File: config.mk
export PLATFORM = asap7
export DESIGN_NAME = cursor_select_ctrl
export DESIGN_NICKNAME = d
export VERILOG_FILES = /design/src/rtl/game_pkg.sv /design/src/rtl/cursor_axis.sv /design/src/rtl/cursor_select_ctrl.sv
export SDC_FILE = /design/constraint.sdc
export NUM_CORES = 1
export LEC_CHECK = 0
export BUFFER_PORTS_ARGS = -buffer_cell BUFx2_ASAP7_75t_R
export CAP_MARGIN = 10
export CORE_MARGIN = 1.2
export CORE_UTILIZATION = 50
export CORNER = TC
export DETAILED_ROUTE_END_ITERATION = 12
export PLACE_DENSITY = 0.73
export RECOVER_POWER = 100
export SLEW_MARGIN = 20
export SYNTH_ARGS = -nofsm -noshare
export SYNTH_HDL_FRONTEND = slang
export SYNTH_SLANG_ARGS = --single-unit
File: constraint.sdc
# times in ps, capacitances in fF
create_clock -name clk -period 390 [get_ports clk]
set_clock_uncertainty 20 [all_clocks]
set_input_delay 39 -clock clk [delete_from_list [all_inputs] [get_ports clk]]
set_output_delay 39 -clock clk [all_outputs]
set_load 1 [all_outputs]
File: src/rtl/game_pkg.sv
`default_nettype none
// ============================================================================
//  Module      : game_pkg
//  Description : Shared definitions for the keyboard-driven board game:
//                operation pulse bit indices, cursor/selection FSM states and
//                default board dimensions.
//  Revision    : 1.0 - initial release
// ============================================================================
package game_pkg;

    // Bit positions inside the operation pulse vector from the PS/2 decoder
    localparam int OP_SEL   = 0;
    localparam int OP_LEFT  = 1;
    localparam int OP_RIGHT = 2;
    localparam int OP_UP    = 3;
    localparam int OP_DOWN  = 4;

    // Default board size, shared with the board engine and display path
    localparam int DEF_COLS = 8;
    localparam int DEF_ROWS = 8;

    typedef enum logic [1:0] {
        IDLE     = 2'd0,
        SELECTED = 2'd1,
        REQ      = 2'd2
    } state_t;

endpackage
`default_nettype wire

File: src/rtl/cursor_axis.sv
`default_nettype none
// ============================================================================
//  Module      : cursor_axis
//  Description : One axis of the board cursor. Bounded up/down counter over
//                0..SIZE-1 that either saturates at the edges or wraps to the
//                opposite edge. inc and dec are never asserted together by the
//                parent; dec wins if they ever are.
//  Revision    : 1.0 - initial release
// ============================================================================
module cursor_axis #(
    parameter int SIZE = 8,
    parameter int WRAP = 0,
    parameter int W    = $clog2(SIZE)
) (
    input  logic         clk,
    input  logic         rst,
    input  logic         inc,
    input  logic         dec,
    output logic [W-1:0] pos
);

    localparam logic [W-1:0] MAX_POS = W'(SIZE - 1);
    localparam logic [W-1:0] ONE     = W'(1);

    // Position register; edges are tested explicitly so non-power-of-two
    // sizes never step outside the board
    always_ff @(posedge clk or posedge rst) begin
        if (rst) begin
            pos <= '0;
        end else if (dec) begin
            if (pos == '0)
                pos <= (WRAP != 0) ? MAX_POS : '0;
            else
                pos <= pos - ONE;
        end else if (inc) begin
            if (pos == MAX_POS)
                pos <= (WRAP != 0) ? '0 : MAX_POS;
            else
                pos <= pos + ONE;
        end
    end

endmodule
`default_nettype wire

File: src/rtl/cursor_select_ctrl.sv
`default_nettype none
// ============================================================================
//  Module      : cursor_select_ctrl
//  Description : Cursor and two-cell selection controller. Turns keyboard
//                operation pulses into cursor movement, tracks a first
//                selected cell and issues a swap request (valid/ready) when a
//                second, orthogonally adjacent cell is confirmed.
//  Revision    : 1.0 - initial release
// ============================================================================
module cursor_select_ctrl
    import game_pkg::*;
#(
    parameter int COLS = DEF_COLS,
    parameter int ROWS = DEF_ROWS,
    parameter int WRAP = 0,
    parameter int XW   = $clog2(COLS),
    parameter int YW   = $clog2(ROWS)
) (
    input  logic          clk,
    input  logic          rst,
    input  logic [4:0]    operation,
    output logic [XW-1:0] cur_x,
    output logic [YW-1:0] cur_y,
    output logic          sel_valid,
    output logic [XW-1:0] sel_x,
    output logic [YW-1:0] sel_y,
    output logic          req_valid,
    output logic [XW-1:0] req_ax,
    output logic [YW-1:0] req_ay,
    output logic [XW-1:0] req_bx,
    output logic [YW-1:0] req_by,
    input  logic          req_ready
);

    localparam logic [XW-1:0] ONE_X = XW'(1);
    localparam logic [YW-1:0] ONE_Y = YW'(1);

    state_t          state;
    state_t          state_nxt;
    logic            sel_valid_nxt;
    logic [XW-1:0]   sel_x_nxt;
    logic [YW-1:0]   sel_y_nxt;
    logic            req_valid_nxt;
    logic [XW-1:0]   req_ax_nxt;
    logic [YW-1:0]   req_ay_nxt;
    logic [XW-1:0]   req_bx_nxt;
    logic [YW-1:0]   req_by_nxt;

    logic            move_en;
    logic            go_left;
    logic            go_right;
    logic            go_up;
    logic            go_down;
    logic            do_select;
    logic [XW-1:0]   dx;
    logic [YW-1:0]   dy;
    logic            same_cell;
    logic            adjacent;

    // Priority arbitration: select > left > right > up > down; everything is
    // ignored while a request is outstanding
    always_comb begin
        do_select = (state != REQ) && operation[OP_SEL];
        move_en   = (state != REQ) && !operation[OP_SEL];
        go_left   = move_en && operation[OP_LEFT];
        go_right  = move_en && !operation[OP_LEFT] && operation[OP_RIGHT];
        go_up     = move_en && !operation[OP_LEFT] && !operation[OP_RIGHT]
                    && operation[OP_UP];
        go_down   = move_en && !operation[OP_LEFT] && !operation[OP_RIGHT]
                    && !operation[OP_UP] && operation[OP_DOWN];
    end

    // Absolute cursor-to-selection distance per axis; no wrap-around, so
    // opposite edges are never considered adjacent
    always_comb begin
        dx        = (cur_x >= sel_x) ? (cur_x - sel_x) : (sel_x - cur_x);
        dy        = (cur_y >= sel_y) ? (cur_y - sel_y) : (sel_y - cur_y);
        same_cell = (dx == '0) && (dy == '0);
        adjacent  = ((dx == ONE_X) && (dy == '0)) ||
                    ((dx == '0) && (dy == ONE_Y));
    end

    cursor_axis #(
        .SIZE (COLS),
        .WRAP (WRAP),
        .W    (XW)
    ) u_axis_x (
        .clk  (clk),
        .rst  (rst),
        .inc  (go_right),
        .dec  (go_left),
        .pos  (cur_x)
    );

    cursor_axis #(
        .SIZE (ROWS),
        .WRAP (WRAP),
        .W    (YW)
    ) u_axis_y (
        .clk  (clk),
        .rst  (rst),
        .inc  (go_down),
        .dec  (go_up),
        .pos  (cur_y)
    );

    // Next-state and next-output logic for the selection/request FSM
    always_comb begin
        state_nxt     = state;
        sel_valid_nxt = sel_valid;
        sel_x_nxt     = sel_x;
        sel_y_nxt     = sel_y;
        req_valid_nxt = req_valid;
        req_ax_nxt    = req_ax;
        req_ay_nxt    = req_ay;
        req_bx_nxt    = req_bx;
        req_by_nxt    = req_by;
        case (state)
            IDLE: begin
                if (do_select) begin
                    sel_x_nxt     = cur_x;
                    sel_y_nxt     = cur_y;
                    sel_valid_nxt = 1'b1;
                    state_nxt     = SELECTED;
                end
            end
            SELECTED: begin
                if (do_select) begin
                    if (same_cell) begin
                        sel_valid_nxt = 1'b0;
                        state_nxt     = IDLE;
                    end else if (adjacent) begin
                        req_ax_nxt    = sel_x;
                        req_ay_nxt    = sel_y;
                        req_bx_nxt    = cur_x;
                        req_by_nxt    = cur_y;
                        req_valid_nxt = 1'b1;
                        state_nxt     = REQ;
                    end else begin
                        sel_x_nxt     = cur_x;
                        sel_y_nxt     = cur_y;
                    end
                end
            end
            REQ: begin
                if (req_ready) begin
                    req_valid_nxt = 1'b0;
                    sel_valid_nxt = 1'b0;
                    state_nxt     = IDLE;
                end
            end
            default: begin
                state_nxt     = IDLE;
                sel_valid_nxt = 1'b0;
                req_valid_nxt = 1'b0;
            end
        endcase
    end

    // State and registered outputs; asynchronous reset drops any pending request
    always_ff @(posedge clk or posedge rst) begin
        if (rst) begin
            state     <= IDLE;
            sel_valid <= 1'b0;
            sel_x     <= '0;
            sel_y     <= '0;
            req_valid <= 1'b0;
            req_ax    <= '0;
            req_ay    <= '0;
            req_bx    <= '0;
            req_by    <= '0;
        end else begin
            state     <= state_nxt;
            sel_valid <= sel_valid_nxt;
            sel_x     <= sel_x_nxt;
            sel_y     <= sel_y_nxt;
            req_valid <= req_valid_nxt;
            req_ax    <= req_ax_nxt;
            req_ay    <= req_ay_nxt;
            req_bx    <= req_bx_nxt;
            req_by    <= req_by_nxt;
        end
    end

endmodule
`default_nettype wire

==> results of run 1 <==
worst max-delay path: stages (launching register included):
cell	delay, ps
DFFASRHQNx1	82
INVx3	18
NAND2x1	14
FAx1	29
INVx1	13
AND3x1	19
OR4x1	40
AOI211x1	14
AO221x1	38
BUFx6f	28
OR4x1	21
AND3x2	27
final timing paths:
path | to | cells past startpoint | from | slack, ps
max in group asynchronous | u_axis_x.pos[1] | 2 | rst | 293
min reg2reg | sel_valid | 1 | sel_valid | 37
max | sel_x[2] | 11 | sel_x[0] | 10
min in group asynchronous | req_by[2] | 2 | rst | 18
min | u_axis_y.pos[2] | 3 | operation[3] | 0.9
max reg2reg | sel_x[2] | 11 | sel_x[0] | 10
Yosys cell counts, types with 8 or more instances:
cell type    count
AND3x1          21
AO21x1          20
AO221x1         10
BUFx6f           9
DFFASRHQNx1     28
INVx1           34
INVx2            9
NAND2x1         10
OA211x2          8
OA21x2          18
OR3x1            8
registers in the layout (all words and copies together) (netlist names):
signal	cells
sel_x	3
req_valid	1
req_ay	3
sel_y	3
state	2
u_axis_x.pos	3
req_ax	3
req_bx	3
u_axis_y.pos	3
sel_valid	1
req_by	3
routing by layer:
| metal | vias up | global-route usage |
|---|---|---|
| M7 | - | 0 |
| M6 | 0 | 0 |
| M5 | 0 | 0.0171 |
| M4 | 24 | 0.0102 |
| M3 | 113 | 0.148 |
| M2 | 1349 | 0.159 |
| M1 | 979 | - |
power by group through the flow:
stage                     Clock [mW]  Combinational, mW  Sequential, mW
after global placement             0              0.510           0.182
after floorplan                    0              0.469           0.166
after global routing          0.0374              0.556           0.179
after CTS                     0.0358              0.520           0.179
final                         0.0354              0.529           0.176
after detailed placement           0              0.514           0.183
metrics by stage:
step | hold slack [ps] | instance area, µm²
6_report | 0.898 | 38.2
5_1_grt | 1.72 | 38.2
4_1_cts | 0.459 | 38.0
3_5_place_dp | 38.0 | 37.4
3_3_place_gp | 37.4 | 37.4
2_1_floorplan | 25.8 | 34.0
timing repair:
item                                    CTS  global route
cloned                                    1             0
hold buffers                              2             0
endpoints found under the setup margin    8            17
pin swaps                                 1             1
endpoints found under the hold margin     2             0
resized for setup                         0             4
setup buffers                             1             3
cell type report:
cell class,count,share of cell area
clock buffers,3,0.00572
clock inverters,1,0.00191
inverters,44,0.0526
multi-input cells,159,0.463
flip-flops and latches,28,0.278
well taps,58,0.0442
tie cells,28,0.0320
repair buffers,59,0.123
cell families after synthesis:
| logic type | after synthesis | share of synthesized area |
|---|---|---|
| buf+inv | 65 | 0.141 |
| flops | 28 | 0.323 |
| compound gates | 74 | 0.266 |
| fa+ha+maj | 2 | 0.0124 |
| other cells | 1 | 0.00133 |
| simple gates | 76 | 0.227 |
| xor+xnor | 6 | 0.0293 |
==> summary.txt, run 1 <==
Synth
  • Prevailing post-synth register cell: DFFASRHQNx1
  • Sequential share of the synthesized area: 0.323
  • Syn Std Cell Area: 32.8 µm²
  • Synth top area share: 0.323
  • Yosys reg bits: 28
  • Synth Area per Inst: roughly 0.13 µm²
  • Async S/R FF share, synth: 1.00
  • Synth area leader: DFFASRHQNx1
  • Synth area leaders: DFFASRHQNx1 (32%), AND3x1 (5.6%), OA21x2 (5.6%), AO21x1 (5.3%), INVx1 (4.5%)
  • Netlist cell types: 40
  • Mapped Cells: about 250
  • Warnings, synthesis: 1

Timing
  • Period minus WS final: ~380 ps
  • Slew Viols, Final: 0
  • Slew Limit Headroom: 0.275
  • Period utilisation layout: 0.976
  • Final Hold Fails: 0
  • Final Setup Violations: 0
  • RSZ-0062 raised after global routing: no
  • Final WS setup: ~9.6 ps
  • Setup TNS: 0 ps
  • Max Fclk: approximately 2.6 GHz
  • Slew @ Worst Pin: between 200 and 250 ps

Placed design
  • IO buf count: 33
  • Hpwl dp: 484 µm
  • DP Cell Count: around 370
  • Post-place setup slack: around 1.8 ps
  • Gpl congestion: roughly 0.58

Clocking
  • Root Driver: BUFx2
  • CTS Buffer Depth: 2
  • Num CTS Buffers: 3
  • Worst-Skew Late Latency: 53 ps
  • H-tree Lvls: 1
  • Clock-pin transition on the worst setup and hold timing paths: roughly 49 ps
  • CTS Sinks: 28
  • CTS tree: done

GRT
  • GRT Total Usage: 0.0694
  • Largest net degree at the start of global routing: 29
  • Vias in the first global route: 2218
  • First-pass GRT wire length: a little over 1000 µm
  • Grt total ovfl: 0

Routing
  • Highest metal used: M5
  • DRC viols: 0
  • Via density per instance: 6.49
  • First drt pass iteration count: 3
  • DR vias: 2465
  • Mean routed wirelength per cell: between 1.5 and 2 µm
  • M3 wire length: about 320 µm
  • Post-route ant nets: 0
  • Post-Route WL: 629 µm
  • WL M4: 47 µm
  • DRT M2 WL: roughly 240 µm
  • First DRT Iteration DRCs: 58

Pwr
  • Switching share of power: 0.427
  • Sw Pwr: 0.316 mW
  • Clock power share: 0.048
  • Sequential power share: 0.238
  • Power consumption: 0.741 mW
  • Leak: 27.2 nW
  • P_int: around 0.42 mW
  • PD cells: 19400 nW/µm²
  • VDD IR-drop max: around 0.0047 V
  • Combinational share of power: 0.714

Cells and area
  • Reg area: roughly 11 µm²
  • Fraction of layout cells with a size suffix above 1: 0.382
  • Final cell utilization of the core: 0.607
  • Layout Area Growth over Synthesis: 16.5%
  • Multi-input logic area: ~18 µm²
  • # fillers: 377
  • Commonest non-fill, non-tap cells in the layout: BUFx2 (42), INVx1 (39), DFFASRHQNx1 (28), TIEHIx1 (28), AND3x1 (21)
  • Nets: around 330
  • Fin cells: between 300 and 400
  • Commonest non-fill, non-tap cell in the layout: BUFx2
  • Number of diodes: 0

Critical path
  • WS Path Type: reg -> reg
  • Startpoint Class: register
  • Worst endpoint data arrival time: 399 ps
  • CP endpoint kind: register
  • Critical Path Fanout Max: 12
  • Crit path required time: 408 ps

Floorplan
  • Die footprint: around 110 µm²
  • CORE AREA: 63.0 µm²
  • Die X: around 11 µm
  • DIE HEIGHT: roughly 11 µm
  • IO Count: 34
  • Initial Util: 0.521
  • Core Rows: 29

Flow run
  • Max-cap viol count: 0

Worst hold path
  • Worst Hold Class: in -> reg

Status
  • Status: finished clean
(Power assumes the default switching activity.)
==> run 2, diff against run 1 <==
- CORE_UTILIZATION: 50 -> 55
- PLACE_DENSITY: 0.73 -> 0.79
==> run 2 against run 1 <==
Effect of this change:
- register-to-register slack lost 2 ps
- largest power group unchanged
- combinational power is 4.9% higher
- sequential share of layout area decreased by 0.46 points
- clock-buffer cell count increased by 1
- final cell count grew 0.53%
- cell area up 1.7%
- power increased by 4.5%
- core utilization grew 6.4 points
==> summary.txt, run 2 (synthesis gave the netlist of run 1 again) <==
Cells and area
  • Design Area, Final: 38.9 µm²
  • Commonest non-fill, non-tap cell in the layout: BUFx2
  • Fraction of layout cells with a size suffix above 1: 0.402
  • Layout Area Growth over Synthesis: 18.4%
  • Nets: around 340
  • Number of diodes: 0
  • Commonest non-fill, non-tap cells in the layout: BUFx2 (39), INVx1 (36), DFFASRHQNx1 (28), TIEHIx1 (28), BUFx3 (22)

GRT
  • GRT Total Usage: 0.0750
  • Vias in the first global route: 2247
  • Largest net degree at the start of global routing: 29
  • Grt total ovfl: 0
  • First-pass GRT wire length: between 1000 and 1500 µm

Flow run
  • Max-cap viol count: 0

Pwr
  • Switching share of power: 0.416
  • Clock power share: 0.054
  • Leak: around 29 nW
  • PD cells: roughly 20000 nW/µm²
  • Sw Pwr: roughly 0.32 mW
  • Combinational share of power: 0.716
  • Sequential power share: 0.230
  • P_int: 0.452 mW
  • VDD IR-drop max: 0.00508 V

Clocking
  • Num CTS Buffers: 3
  • Worst-Skew Late Latency: between 50 and 60 ps
  • Clock-pin transition on the worst setup and hold timing paths: about 47 ps
  • CTS Sinks: 28
  • CTS Buffer Depth: 2
  • H-tree Lvls: 1
  • CTS tree: done
  • Root Driver: BUFx2

Critical path
  • Critical Path Max Stage Delay: roughly 84 ps
  • Slowest-stage cell, CP: DFFASRHQNx1
  • Critical Path Most Common Cell: BUFx6f
  • Crit path from: u_axis_x.pos[0]
  • CP endpoint kind: register
  • Critical Path Fanout Max: 5
  • Crit path required time: around 410 ps
  • WS Path Type: reg -> reg
  • R2R Path Start: u_axis_x.pos[0]
  • Worst endpoint data arrival time: approximately 410 ps
  • Critical path, cell by cell: BUFx3, OA211x2, AO221x1, AO31x2, AO221x2, BUFx6f, BUFx6f, NAND3x1, AND3x2
  • Startpoint Class: register

Floorplan
  • DIE HEIGHT: 10.1 µm
  • Initial Util: 0.566
  • Core Rows: 28
  • CORE AREA: approximately 58 µm²
  • IO Count: 34
  • Die footprint: 103 µm²
  • Die X: a little over 10 µm

Routing
  • First drt pass iteration count: 4
  • DR vias: 2518
  • First DRT Iteration DRCs: 65
  • Post-Route WL: approximately 640 µm
  • Via density per instance: ~6.6
  • Post-route ant nets: 0
  • DRC viols: 0
  • Mean routed wirelength per cell: ~1.7 µm

Placed design
  • Hpwl dp: around 480 µm
  • Gpl congestion: between 0.5 and 0.6
  • Area post-placement: between 30 and 40 µm²
  • IO buf count: 33

Timing
  • Period minus WS final: 383 ps
  • Slew Limit Headroom: 0.278
  • Slew @ Worst Pin: ~230 ps
  • Period utilisation layout: 0.982
  • Setup TNS: 0 ps
  • WHS: 2.81 ps
  • Final Hold Fails: 0
  • Final Setup Violations: 0
  • Max Fclk: approximately 2.6 GHz
  • Slew Viols, Final: 0

Worst hold path
  • Worst Hold Class: in -> reg
  • Worst Hold Launch: operation[3]

Status
  • Status: finished clean
-- run 2: cell types whose count changed in the layout (fill, tap and decap cells not counted) --
cell     change
AO221x1      -1
AO221x2      +1
INVx1        -3
BUFx4f       +1
BUFx2        -3
INVx2        +3
INVx3        -1
BUFx8        +1
BUFx3        +4
BUFx6f       +2
-- run 2: per-stage QoR --
step	setup slack, ps	cells	power, mW	util
floorplan	18.2	279	0.635	-
global placement	13.7	368	0.692	0.645
detailed placement	8.83	368	0.698	0.645
CTS	1.40	374	0.738	0.655
global route	-0.924	382	0.806	0.671
finish	7.09	382	0.774	0.671
-- run 2: cell type report --
cell class              instances  area [µm²]
well taps                      56        1.63
multi-input cells             159        17.7
repair buffers                 63        5.25
inverters                      44        2.06
clock buffers                   4       0.394
tie cells                      28        1.22
fillers                       328        19.1
flip-flops and latches         28        10.6
-- run 2: worst paths after layout --
| path | end | slack [ps] | cells after the start |
|---|---|---|---|
| max in group asynchronous | u_axis_x.pos[0] | 293 | 2 |
| worst min register to register | sel_valid | 37 | 1 |
| worst max-delay path | sel_x[1] | 7 | 9 |
| worst max register to register | sel_x[1] | 7 | 9 |
| min in group asynchronous | req_by[1] | 19 | 2 |
| worst min-delay path | u_axis_y.pos[2] | 3 | 3 |
-- run 2: routing by layer --
layer,share of wire,vias to the layer above,wire (µm),global-route usage
M1,-,986,-,-
M2,0.35,1329,226,0.166
M3,0.49,176,314,0.158
M4,0.11,27,73,0.0161
M5,0.036,0,23,0.0226
M6,0,0,0,0
M7,0,-,0,0
-- run 2: what timing repair did --
item                                    4_1_cts  5_1_grt
hold buffers                                  2        0
endpoints found under the hold margin         2        0
resized for setup                             0       10
setup buffers                                 0        5
endpoints found under the setup margin        0       16
-- run 2: critical path: cells and delay by family, from the launching register on --
family	cells	cell delay (ps)
and+or+nand+nor	2	44
AOI/OAI and AO/OA	4	145
DFF	1	84
buffers and inverters	3	77
-- run 2: power groups by stage --
stage                     sequential [mW]  clock, mW  combinational [mW]
after floorplan                     0.166          0               0.469
after global placement              0.181          0               0.511
after detailed placement            0.182          0               0.515
after CTS                           0.179     0.0422               0.517
after global routing                0.180     0.0441               0.581
final                               0.178     0.0417               0.555
